File: src/rtl/uart_tx_arbiter.sv
// Round-robin scheduler sharing one UART sender among NUM_REQ requesters.
// The sender has no busy output, so each frame and the idle gap after it are timed here.
module uart_tx_arbiter #(
    parameter int NUM_REQ      = 4,
    parameter int DATA_W       = 7,
    parameter int FRAME_CYCLES = 10,
    parameter int GAP_CYCLES   = 1,
    parameter int ID_W         = 2
) (
    input  logic                      clk,
    input  logic                      rst,
    input  logic [NUM_REQ-1:0]        req,
    input  logic [NUM_REQ*DATA_W-1:0] req_data,
    output logic [NUM_REQ-1:0]        grant,
    output logic                      send_flag,
    output logic [DATA_W-1:0]         send_data,
    output logic                      busy,
    output logic [ID_W-1:0]           active_id
);

    localparam int CNT_MAX = (FRAME_CYCLES > GAP_CYCLES) ? FRAME_CYCLES : GAP_CYCLES;
    localparam int CNT_W   = $clog2(CNT_MAX + 1);
    localparam logic [CNT_W-1:0] FRAME_LAST = CNT_W'(FRAME_CYCLES - 1);
    localparam logic [CNT_W-1:0] GAP_LAST   = CNT_W'((GAP_CYCLES > 0) ? GAP_CYCLES - 1 : 0);
    localparam logic [ID_W-1:0]  LAST_ID    = ID_W'(NUM_REQ - 1);

    typedef enum logic [1:0] {
        S_IDLE,
        S_SEND,
        S_GAP
    } state_t;

    state_t               r_state,     w_state_nxt;
    logic [CNT_W-1:0]     r_cnt,       w_cnt_nxt;
    logic [ID_W-1:0]      r_ptr,       w_ptr_nxt;
    logic [NUM_REQ-1:0]   r_grant,     w_grant_nxt;
    logic                 r_send_flag, w_flag_nxt;
    logic [DATA_W-1:0]    r_send_data, w_data_nxt;
    logic                 r_busy,      w_busy_nxt;
    logic [ID_W-1:0]      r_active_id, w_id_nxt;

    logic                 w_arb;
    logic                 w_found;
    logic [ID_W-1:0]      w_winner;
    logic [ID_W-1:0]      w_idx;
    logic [DATA_W-1:0]    w_win_data;
    int                   w_sum;

    // Search ptr, ptr+1, ... with wrap-around; the first requester found wins.
    always_comb begin
        // NOTE: every variable gets a default before any branch, otherwise
        // paths that skip an assignment infer a latch.
        w_found  = 1'b0;
        w_winner = '0;
        w_idx    = '0;
        w_sum    = 0;
        for (int k = 0; k < NUM_REQ; k++) begin
            w_sum = int'(r_ptr) + k;
            if (w_sum >= NUM_REQ) begin
                w_sum = w_sum - NUM_REQ;
            end
            w_idx = ID_W'(w_sum);
            if (!w_found && req[w_idx]) begin
                w_found  = 1'b1;
                w_winner = w_idx;
            end
        end
    end

    always_comb begin
        w_win_data = '0;
        for (int i = 0; i < NUM_REQ; i++) begin
            if (ID_W'(i) == w_winner) begin
                w_win_data = req_data[i*DATA_W +: DATA_W];
            end
        end
    end

    always_comb begin
        w_state_nxt = r_state;
        w_cnt_nxt   = r_cnt;
        w_ptr_nxt   = r_ptr;
        w_grant_nxt = '0;
        w_flag_nxt  = 1'b0;
        w_data_nxt  = r_send_data;
        w_id_nxt    = r_active_id;
        w_busy_nxt  = r_busy;
        w_arb       = 1'b0;

        case (r_state)
            S_IDLE: w_arb = 1'b1;
            S_SEND: begin
                if (r_cnt == FRAME_LAST) begin
                    // With no gap configured, the last frame cycle is itself an arbitration edge.
                    if (GAP_CYCLES > 0) begin
                        w_state_nxt = S_GAP;
                        w_cnt_nxt   = '0;
                    end else begin
                        w_arb = 1'b1;
                    end
                end else begin
                    w_cnt_nxt = r_cnt + CNT_W'(1);
                end
            end
            S_GAP: begin
                if (r_cnt == GAP_LAST) begin
                    w_arb = 1'b1;
                end else begin
                    w_cnt_nxt = r_cnt + CNT_W'(1);
                end
            end
            default: w_state_nxt = S_IDLE;
        endcase

        if (w_arb) begin
            if (w_found) begin
                w_state_nxt           = S_SEND;
                w_cnt_nxt             = '0;
                w_grant_nxt[w_winner] = 1'b1;
                w_flag_nxt            = 1'b1;
                w_data_nxt            = w_win_data;
                w_id_nxt              = w_winner;
                w_busy_nxt            = 1'b1;
                w_ptr_nxt             = (w_winner == LAST_ID) ? '0 : w_winner + ID_W'(1);
            end else begin
                w_state_nxt = S_IDLE;
                w_busy_nxt  = 1'b0;
            end
        end
    end

    always_ff @(posedge clk or posedge rst) begin
        if (rst) begin
            r_state     <= S_IDLE;
            r_cnt       <= '0;
            r_ptr       <= '0;
            r_grant     <= '0;
            r_send_flag <= 1'b0;
            r_send_data <= '0;
            r_busy      <= 1'b0;
            r_active_id <= '0;
        end else begin
            // NOTE: non-blocking assignments so every register samples the
            // pre-edge values regardless of statement order.
            r_state     <= w_state_nxt;
            r_cnt       <= w_cnt_nxt;
            r_ptr       <= w_ptr_nxt;
            r_grant     <= w_grant_nxt;
            r_send_flag <= w_flag_nxt;
            r_send_data <= w_data_nxt;
            r_busy      <= w_busy_nxt;
            r_active_id <= w_id_nxt;
        end
    end

    assign grant     = r_grant;
    assign send_flag = r_send_flag;
    assign send_data = r_send_data;
    assign busy      = r_busy;
    assign active_id = r_active_id;

endmodule

File: config.mk
export PLATFORM = asap7
export DESIGN_NAME = uart_tx_arbiter
export DESIGN_NICKNAME = d
export VERILOG_FILES = /design/src/rtl/uart_tx_arbiter.sv
export SDC_FILE = /design/constraint.sdc
export NUM_CORES = 1
export LEC_CHECK = 0
export BUFFER_PORTS_ARGS = -buffer_cell BUFx2_ASAP7_75t_R
export CORE_MARGIN = 1
export CORE_UTILIZATION = 46
export CORNER = BC
export DETAILED_ROUTE_END_ITERATION = 6
export HOLD_SLACK_MARGIN = 12.0
export PLACE_DENSITY = 0.74
export SKIP_CTS_REPAIR_TIMING = 1
export SLEW_MARGIN = 5
export SYNTH_ARGS = -nofsm -noshare
export SYNTH_HDL_FRONTEND = slang
export SYNTH_SLANG_ARGS = --single-unit
File: constraint.sdc
# times in ps, capacitances in fF
create_clock -name clk -period 198 [get_ports clk]
set_clock_uncertainty 15 [all_clocks]
set_input_delay 9.9 -clock clk [delete_from_list [all_inputs] [get_ports clk]]
set_output_delay 9.9 -clock clk [all_outputs]
set_load 2 [all_outputs]
==> results.ini, run 1 <==
[sta]
clock.fmax_ghz = 4.679
fin_tns_setup_ps = -96.77
hold_slack_ps = 12.27
fin_crit_ps = 213.7
setup_slack_ps = -15.73
min_period_over_period = 1.079
drv_slew = 0
rsz0062_at_grt = yes
hold_viol_final = 0
setup_violations = 8
worst_pin_slew_ps = 146.4
max_slew_margin = 0.5424

[final_layout]
multiInputGateArea_sq_um = 14.11
register_area_sq_um = 8.719
drive_gt1_frac = 0.5576
insertedDiodeCount = 0
final_nets = 304
nFillCells = 316
areaGrowthSynthToFinish_pct = 31.38

[logic_synthesis]
async_flop_share = 1.000
ys_seq_area_frac = 0.3463
synth_cells = 182
synth_area_per_cell_sq_um = 0.1384
syn_area_sq_um = 25.18
synthTopCellsByCount = 29 x OA211x2, 27 x INVx1, 23 x DFFASRHQNx1
ys_types = 29
synth_ff_type = DFFASRHQNx1
yosys_warnings = 1
yosysTopAreaCell = DFFASRHQNx1
synth_top_area_frac = 0.3463
ys_top_cells_by_area = DFFASRHQNx1 35%, OA211x2 13%, OA31x2 12%
yosysMostFrequentCell = OA211x2
ys_ff_latch = 23

[critical_path]
max_stage_delay_ps = 50
reg2reg_depth = 7
cp_common_cell = BUFx6f
crit_fanout = 14
crit_required_ps = 216
critPathArrivalTime_ps = 232
r2r_end = send_data[6]$_DFFE_PP0P_
crit_chain = BUFx6f -> AND3x1 -> AO221x1 -> BUFx6f -> OA31x2 -> OA211x2 -> OR3x2
start_kind = flop
crit_type = flop to flop
crit_start = r_ptr[1]$_DFFE_PP0P_
reg2reg_from = r_ptr[1]$_DFFE_PP0P_
r2r_slack_ps = -16
cp-endpoint = send_data[6]$_DFFE_PP0P_
crit_slowest_cell = DFFASRHQNx1
endpoint_kind = flop

[power_and_ir_drop]
power_frac_comb = 0.665
power_switching_uw = 474.8
power_frac_seq = 0.268
p_clk_frac = 0.067
ir_drop_mv = 8.688
p_int_uw = 711.1
powerDensity_nw_per_um2 = 35850
swShare = 0.4003
power.leakage_nw = 17.61
finalPower_mw = 1.186

[floorplan]
die_area_sq_um = 88.32
die_y_um = 9.398
die_w_um = 9.398
rows = 27
core_area_sq_um = 53.54
initial_core_util = 0.4703
pin_count = 49

[global_route]
grt_max_degree = 24
grt_util_m3 = 0.1262
grt_util_m4 = 0.02841
grt_pass1_wl_um = 799
grt_pass1_vias = 1880
globalRoutem2Util = 0.1617
top_usage_layer = M2
grt_overflow = 0
grt_usage = 0.06870

[outcome]
violations = setup timing
status = finished with violations

[routing]
viasPerCell = 6.480
num_vias = 2093
wirelength_um = 524
dr.pass1.iters = 2
first_iter_violations = 75
wl_per_cell_um = 1.622
drc = 0
postRouteAntennaNets = 0

[clocking]
root_buffer = BUFx2
path_clk_slew_ps = 29
cts_tree = done
clock_latency_ps = 36
cts_max_path_buffers = 2
cts_buffers = 3
cts_max_level = 1
clock-sinks = 23

[place]
finalWeightedCongestion = 0.5055
dpl.hpwl_um = 382.1
io_buffers = 48
place_ws_ps = -13.47

[run]
cap_violations = 0

[min_path]
hold_path_class = primary input to async pin

-- cell type report --
class / count / area share
tie cells: 23 / 0.03041
well taps: 54 / 0.04760
multi-input cells: 118 / 0.4266
flip-flops and latches: 23 / 0.2636
clock buffers: 4 / 0.008814
inverters: 28 / 0.03790
repair buffers: 73 / 0.1851
-- power groups by stage --
stage,combinational (mW),sequential (mW),clock [mW]
2_1_floorplan,0.591,0.332,0
3_3_place_gp,0.740,0.326,0
3_5_place_dp,0.743,0.327,0
4_1_cts,0.745,0.322,0.0794
5_1_grt,0.819,0.322,0.0844
6_report,0.789,0.317,0.0797
-- cell usage in the layout, fill, tap and decap left out --
master       count
AND2x2           3
AND3x1           8
AND4x2           1
AO21x1           7
AO21x2           1
AO221x1          1
AO221x2          1
AOI211x1         1
AOI21x1          3
AOI221x1         1
BUFx2           54
BUFx3           15
BUFx6f           8
DFFASRHQNx1     23
INVx1           26
INVx2            2
NAND2x1          6
NAND2x2          2
NOR2x1          11
OA211x2         30
OA21x2           7
OA31x2          14
OAI21x1          2
OR2x2            2
OR3x1            6
OR3x2            7
OR4x1            1
TIEHIx1         23
XNOR2x2          3
-- worst max-delay path: cells and delay by family, from the launching register on --
family / cells / cell delay (ps)
AO/OA/AOI/OAI: 3 / 66
buffers and inverters: 2 / 39
flip-flops: 1 / 50
AND/OR/NAND/NOR: 2 / 36
-- per-layer routing --
metal	vias to the layer above	part of all wire	wire length, um
M6	0	0	0
M4	31	0.11	60
M7	-	0	0
M5	2	0.042	22
M1	799	-	-
M2	1128	0.37	196
M3	133	0.47	245
-- worst min-delay path by stage --
stage,from,cells after the start,endpoint
finish,rst,4,send_data[0]$_DFFE_PP0P_
global route,req_data[5],4,send_data[5]$_DFFE_PP0P_
CTS,rst,2,send_data[0]$_DFFE_PP0P_
detailed placement,active_id[0]$_DFFE_PP0P_,1,active_id[0]$_DFFE_PP0P_
global placement,active_id[0]$_DFFE_PP0P_,1,active_id[0]$_DFFE_PP0P_
floorplan,rst,1,active_id[0]$_DFFE_PP0P_
-- cell families after synthesis --
group / Yosys count / share of synthesized area
AOI/OAI and AO/OA: 67 / 0.3625
and+or+nand+nor: 47 / 0.1685
buffers and inverters: 41 / 0.1019
DFF: 23 / 0.3463
xor gates and xnor gates: 3 / 0.01911
other: 1 / 0.001737
-- stage by stage --
| stage | area, sq um | cells | utilization |
|---|---|---|---|
| 2_1_floorplan | 26.35 | 204 | - |
| 3_3_place_gp | 31.97 | 312 | 0.5972 |
| 3_5_place_dp | 31.97 | 312 | 0.5972 |
| 4_1_cts | 32.27 | 316 | 0.6027 |
| 5_1_grt | 33.08 | 323 | 0.6179 |
| 6_report | 33.08 | 323 | 0.6179 |
-- registers in the layout, indices dropped and copies added (netlist names) --
register,count
active_id,2
busy,1
grant,4
r_cnt,4
r_ptr,2
r_state,2
send_data,7
send_flag,1
No activity file was read; power rests on OpenSTA's default activity.
==> inputs of run 2 (changes only) <==
--- a/config.mk
+++ b/config.mk
@@ -11,7 +11,7 @@
 export CORNER = BC
 export DETAILED_ROUTE_END_ITERATION = 6
 export HOLD_SLACK_MARGIN = 12.0
-export PLACE_DENSITY = 0.74
+export PLACE_DENSITY = 0.83
 export SKIP_CTS_REPAIR_TIMING = 1
 export SLEW_MARGIN = 5
 export SYNTH_ARGS = -nofsm -noshare
==> run 2 against run 1 <==
Largest cell class unchanged. Combinational power down 6.2%. First-iteration DRC count down 48%. The flow still finishes with violations (setup timing). Clock power up 3.1%. Register-to-register slack better by 4 ps. Count of clock-buffer cells in the layout down 1. Hold slack worse by 0.92 ps. Die area unchanged.
==> results.ini, run 2 (synthesis gave the netlist of run 1 again) <==
[final_layout]
drive_gt1_frac = 0.5434  ; was 0.5576
final_nets = 300  ; was 304
final_common_cell = BUFx2  ; unchanged
layout_common_cells = 56 x BUFx2, 29 x OA211x2, 27 x INVx1, 23 x DFFASRHQNx1, 23 x TIEHIx1  ; was 54 x BUFx2, 30 x OA211x2, 26 x INVx1, 23 x DFFASRHQNx1, 23 x TIEHIx1
areaGrowthSynthToFinish_pct = 28.83  ; was 31.38%
nFillCells = 286  ; was 316
insertedDiodeCount = 0  ; unchanged
largest_reg_flops = 7  ; unchanged

[critical_path]
crit_start = r_ptr[1]$_DFFE_PP0P_  ; unchanged
reg2reg_from = r_ptr[1]$_DFFE_PP0P_  ; unchanged
r2r_slack_ps = -12  ; was -16 ps
r2r_end = send_data[1]$_DFFE_PP0P_  ; was send_data[6]$_DFFE_PP0P_
crit_fanout = 14  ; unchanged
critPathArrivalTime_ps = 230  ; was 232 ps
crit_type = flop to flop  ; unchanged
cp-endpoint = send_data[1]$_DFFE_PP0P_  ; was send_data[6]$_DFFE_PP0P_
start_kind = flop  ; unchanged
endpoint_kind = flop  ; unchanged
reg2reg_depth = 6  ; was 7
crit_required_ps = 218  ; was 216 ps

[sta]
clock.fmax_ghz = 4.759  ; was 4.679 GHz
setup_violations = 10  ; was 8
drv_slew = 0  ; unchanged
worst_pin_slew_ps = 140.2  ; was 146.4 ps
fin_crit_ps = 210.1  ; was 213.7 ps
min_period_over_period = 1.061  ; was 1.079
max_slew_margin = 0.5620  ; was 0.5424
rsz0062_at_grt = yes  ; unchanged
setup_slack_ps = -12.12  ; was -15.73 ps
hold_slack_ps = 11.35  ; was 12.27 ps
hold_viol_final = 0  ; unchanged

[place]
io_buffers = 48  ; unchanged
dpl.hpwl_um = 395  ; was 382.1 um
finalWeightedCongestion = 0.5133  ; was 0.5055

[floorplan]
core_area_sq_um = 53.54  ; unchanged
pin_count = 49  ; unchanged
die_w_um = 9.398  ; unchanged
rows = 27  ; unchanged
initial_core_util = 0.4703  ; unchanged
die_area_sq_um = 88.32  ; unchanged
die_y_um = 9.398  ; unchanged

[clocking]
path_clk_slew_ps = 32  ; was 29 ps
cts_max_path_buffers = 2  ; unchanged
cts_max_level = 1  ; unchanged
cts_buffers = 3  ; unchanged
clock-sinks = 23  ; unchanged
root_buffer = BUFx2  ; unchanged
clock_latency_ps = 37  ; was 36 ps
cts_tree = done  ; unchanged

[global_route]
grt_usage = 0.06935  ; was 0.06870
grt_pass1_wl_um = 792  ; was 799 um
grt_overflow = 0  ; unchanged
grt_pass1_vias = 1831  ; was 1880
grt_max_degree = 24  ; unchanged

[routing]
num_vias = 1997  ; was 2093
first_iter_violations = 39  ; was 75
drc = 0  ; unchanged
postRouteAntennaNets = 0  ; unchanged
viasPerCell = 6.260  ; was 6.480
wirelength_um = 502  ; was 524 um
dr.pass1.iters = 4  ; was 2
wl_per_cell_um = 1.574  ; was 1.622 um

[outcome]
status = finished with violations  ; unchanged
violations = setup timing  ; unchanged

[power_and_ir_drop]
power.leakage_nw = 16.92  ; was 17.61 nW
finalPower_mw = 1.144  ; was 1.186 mW
ir_drop_mv = 8.016  ; was 8.688 mV
powerDensity_nw_per_um2 = 35260  ; was 35850 nW/um^2

[min_path]
hold_path_class = primary input to async pin  ; unchanged

[run]
cap_violations = 0  ; unchanged

[run 2: report_power, final]
group	internal, mW	switching [mW]
logic	0.393	0.347
clock network	0.0243	0.0579
registers	0.265	0.0570
[run 2: how the worst min path moves through the flow]
stage,from,endpoint,slack (ps),cells past startpoint
floorplan,rst,active_id[0]$_DFFE_PP0P_,13,1
global placement,active_id[0]$_DFFE_PP0P_,active_id[0]$_DFFE_PP0P_,23,1
detailed placement,active_id[0]$_DFFE_PP0P_,active_id[0]$_DFFE_PP0P_,23,1
CTS,rst,grant[0]$_DFF_PP0_,-11,2
global route,req_data[10],send_data[3]$_DFFE_PP0P_,12,4
finish,rst,grant[0]$_DFF_PP0_,11,4
[run 2: cell type report]
cell class | instances | area (sq um) | area share
tie | 23 | 1.006 | 0.03101
clock buffer | 3 | 0.2187 | 0.006742
inverter | 28 | 1.239 | 0.03820
multi-input combinational | 117 | 13.89 | 0.4283
sequential | 23 | 8.719 | 0.2688
clock inverter | 1 | 0.08748 | 0.002697
timing repair buffer | 70 | 5.701 | 0.1757
tap | 54 | 1.575 | 0.04854
[run 2: per-stage QoR]
stage / instance area [sq um] / utilization / TNS (ps) / cells / setup WS (ps)
2_1_floorplan: 26.35 / - / -68.71 / 204 / -9.551
3_3_place_gp: 31.65 / 0.5912 / -48.47 / 309 / -7.018
3_5_place_dp: 31.65 / 0.5912 / -53.95 / 309 / -7.891
4_1_cts: 31.96 / 0.5970 / -100.4 / 313 / -13.80
5_1_grt: 32.44 / 0.6059 / -139.7 / 319 / -17.61
6_report: 32.44 / 0.6059 / -83.59 / 319 / -12.12
[run 2: critical path: stages, from the launching register on]
cell,delay (ps)
DFFASRHQNx1,60
BUFx3,21
AO221x1,24
BUFx6f,20
OA31x2,20
OA211x2,22
OR3x2,24
[run 2: per-layer routing]
metal  track usage  wire length, um  up-vias
M7               0                0        -
M6               0                0        0
M5         0.02580               26        0
M4         0.02003               56       27
M3          0.1373              240      141
M2          0.1548              178     1041
M1               -                -      788
==> inputs of run 3 (changes only) <==
--- a/config.mk
+++ b/config.mk
@@ -12,6 +12,8 @@
 export DETAILED_ROUTE_END_ITERATION = 6
 export HOLD_SLACK_MARGIN = 12.0
 export PLACE_DENSITY = 0.83
+export RECOVER_POWER = 50
+export REMOVE_ABC_BUFFERS = 1
 export SKIP_CTS_REPAIR_TIMING = 1
 export SLEW_MARGIN = 5
 export SYNTH_ARGS = -nofsm -noshare
==> run 3 against run 2 <==
Count of clock-buffer cells in the layout rose by 1. Global-route usage barely moved. The flow still finishes with violations (setup timing). Die area unchanged. Register-to-register slack improved by 3 ps. Via count up 2.0%. Sequential power shrank 2%. Maximum frequency grew 1.6%. Largest power group unchanged. Cell count is 2.5% higher.
==> results.ini, run 3 (synthesis gave the netlist of run 1 again) <==
[final_layout]
final_nets = 308  ; was 300
register_area_sq_um = 8.719  ; unchanged
fin_area_sq_um = 33.23  ; was 32.44 sq um
fin_util = 0.6206  ; was 0.6059
multiInputGateArea_sq_um = 13.94  ; was 13.89 sq um
largest_reg_flops = 7  ; unchanged
layout_common_cells = 59 x BUFx2, 29 x OA211x2, 27 x INVx1, 23 x DFFASRHQNx1, 23 x TIEHIx1  ; was 56 x BUFx2, 29 x OA211x2, 27 x INVx1, 23 x DFFASRHQNx1, 23 x TIEHIx1
drive_gt1_frac = 0.5568  ; was 0.5434
nFillCells = 290  ; was 286
finalNonFillerCells = 327  ; was 319
final_common_cell = BUFx2  ; unchanged
insertedDiodeCount = 0  ; unchanged
areaGrowthSynthToFinish_pct = 31.96  ; was 28.83%

[routing]
first_iter_violations = 30  ; was 39
postRouteAntennaNets = 0  ; unchanged
viasPerCell = 6.226  ; was 6.260
dr.pass1.iters = 4  ; unchanged
num_vias = 2036  ; was 1997
drc = 0  ; unchanged
wirelength_um = 510  ; was 502 um
wl_per_cell_um = 1.560  ; was 1.574 um

[clocking]
clock-sinks = 23  ; unchanged
cts_buffers = 3  ; unchanged
cts_max_path_buffers = 2  ; unchanged
cts_max_level = 1  ; unchanged
clock_latency_ps = 36  ; was 37 ps
root_buffer = BUFx2  ; unchanged
cts_tree = done  ; unchanged
path_clk_slew_ps = 29  ; was 32 ps

[outcome]
violations = setup timing  ; unchanged
status = finished with violations  ; unchanged

[sta]
drv_slew = 0  ; unchanged
setup_violations = 8  ; was 10
hold_viol_final = 0  ; unchanged
min_period_over_period = 1.045  ; was 1.061
clock.fmax_ghz = 4.835  ; was 4.759 GHz
fin_crit_ps = 206.8  ; was 210.1 ps
fin_tns_setup_ps = -54.97  ; was -83.59 ps
rsz0062_at_grt = yes  ; unchanged
setup_slack_ps = -8.830  ; was -12.12 ps
max_slew_margin = 0.5581  ; was 0.5620
hold_slack_ps = 12.32  ; was 11.35 ps
worst_pin_slew_ps = 141.4  ; was 140.2 ps

[critical_path]
reg2reg_depth = 6  ; unchanged
max_stage_delay_ps = 49  ; was 60 ps
endpoint_kind = flop  ; unchanged
crit_chain = BUFx3 -> AND2x2 -> OA21x2 -> AO221x2 -> OA211x2 -> OR3x2  ; was BUFx3 -> AO221x1 -> BUFx6f -> OA31x2 -> OA211x2 -> OR3x2
start_kind = flop  ; unchanged
worst-path-stages = 6  ; unchanged
crit_fanout = 8  ; was 14
crit_slowest_cell = DFFASRHQNx1  ; unchanged
critPathArrivalTime_ps = 228  ; was 230 ps
crit_buf_inv = 1  ; was 2
crit_type = flop to flop  ; unchanged
crit_required_ps = 220  ; was 218 ps
cpLargestDelayFamily = compound AO/OA/AOI/OAI gates  ; unchanged

[floorplan]
core_area_sq_um = 53.54  ; unchanged
initial_core_util = 0.4703  ; unchanged
die_area_sq_um = 88.32  ; unchanged
die_w_um = 9.398  ; unchanged
die_y_um = 9.398  ; unchanged
rows = 27  ; unchanged
pin_count = 49  ; unchanged

[place]
finalWeightedCongestion = 0.5466  ; was 0.5133
place_area_sq_um = 31.96  ; was 31.65 sq um
io_buffers = 48  ; unchanged
dpl.hpwl_um = 389.4  ; was 395 um
dp_cells = 312  ; was 309

[min_path]
hold_depth = 4
hold_path_class = primary input to flop  ; was primary input to async pin

[global_route]
grt_max_degree = 24  ; unchanged
grt_overflow = 0  ; unchanged
grt_usage = 0.06919  ; was 0.06935
grt_pass1_wl_um = 796  ; was 792 um
grt_pass1_vias = 1916  ; was 1831

[power_and_ir_drop]
powerDensity_nw_per_um2 = 35330  ; was 35260 nW/um^2
ir_drop_mv = 7.012  ; was 8.016 mV
power.leakage_nw = 17.54  ; was 16.92 nW

[run]
cap_violations = 0  ; unchanged

-- run 3: path summary, 6_finish.rpt --
kind,slack (ps),from,endpoint
worst min register to register,24,active_id[0]$_DFFE_PP0P_,active_id[0]$_DFFE_PP0P_
min in group asynchronous,14,rst,r_cnt[3]$_DFF_PP0_
worst max-delay path,-9,r_ptr[1]$_DFFE_PP0P_,send_data[3]$_DFFE_PP0P_
max in group asynchronous,131,rst,send_data[2]$_DFFE_PP0P_
worst min-delay path,12,req_data[12],send_data[5]$_DFFE_PP0P_
worst max register to register,-9,r_ptr[1]$_DFFE_PP0P_,send_data[3]$_DFFE_PP0P_
-- run 3: power breakdown --
part / switching [mW] / leakage [nW] / internal (mW)
Sequential: 0.0504 / 2.58 / 0.265
Combinational: 0.363 / 14.8 / 0.414
Clock: 0.0540 / 0.174 / 0.0272
-- run 3: worst register-to-register path, stage by stage, from the launching register on --
cell         delay (ps)
DFFASRHQNx1          49
BUFx3                21
AND2x2               16
OA21x2               18
AO221x2              34
OA211x2              31
OR3x2                24
-- run 3: per-layer routing --
| metal | wire (um) | vias up | GRT usage | share of wire |
|---|---|---|---|---|
| M1 | - | 804 | - | - |
| M2 | 169 | 1073 | 0.1455 | 0.33 |
| M3 | 255 | 127 | 0.1402 | 0.50 |
| M4 | 59 | 32 | 0.02189 | 0.12 |
| M5 | 26 | 0 | 0.02970 | 0.051 |
| M6 | 0 | 0 | 0 | 0 |
| M7 | 0 | - | 0 | 0 |
-- run 3: stage by stage --
step	power [mW]	worst slack [ps]
global route	1.214	-11.21
global placement	1.057	-10.80
CTS	1.145	-15.41
detailed placement	1.066	-14.95
finish	1.174	-8.830
floorplan	0.8633	-76.90
-- run 3: layout make-up --
type,instances,share of cell area
inverters,28,0.03730
tie cells,23,0.03028
well taps,54,0.04739
clock buffers,4,0.008776
repair buffers,78,0.1944
multi-input cells,117,0.4195
flip-flops and latches,23,0.2624
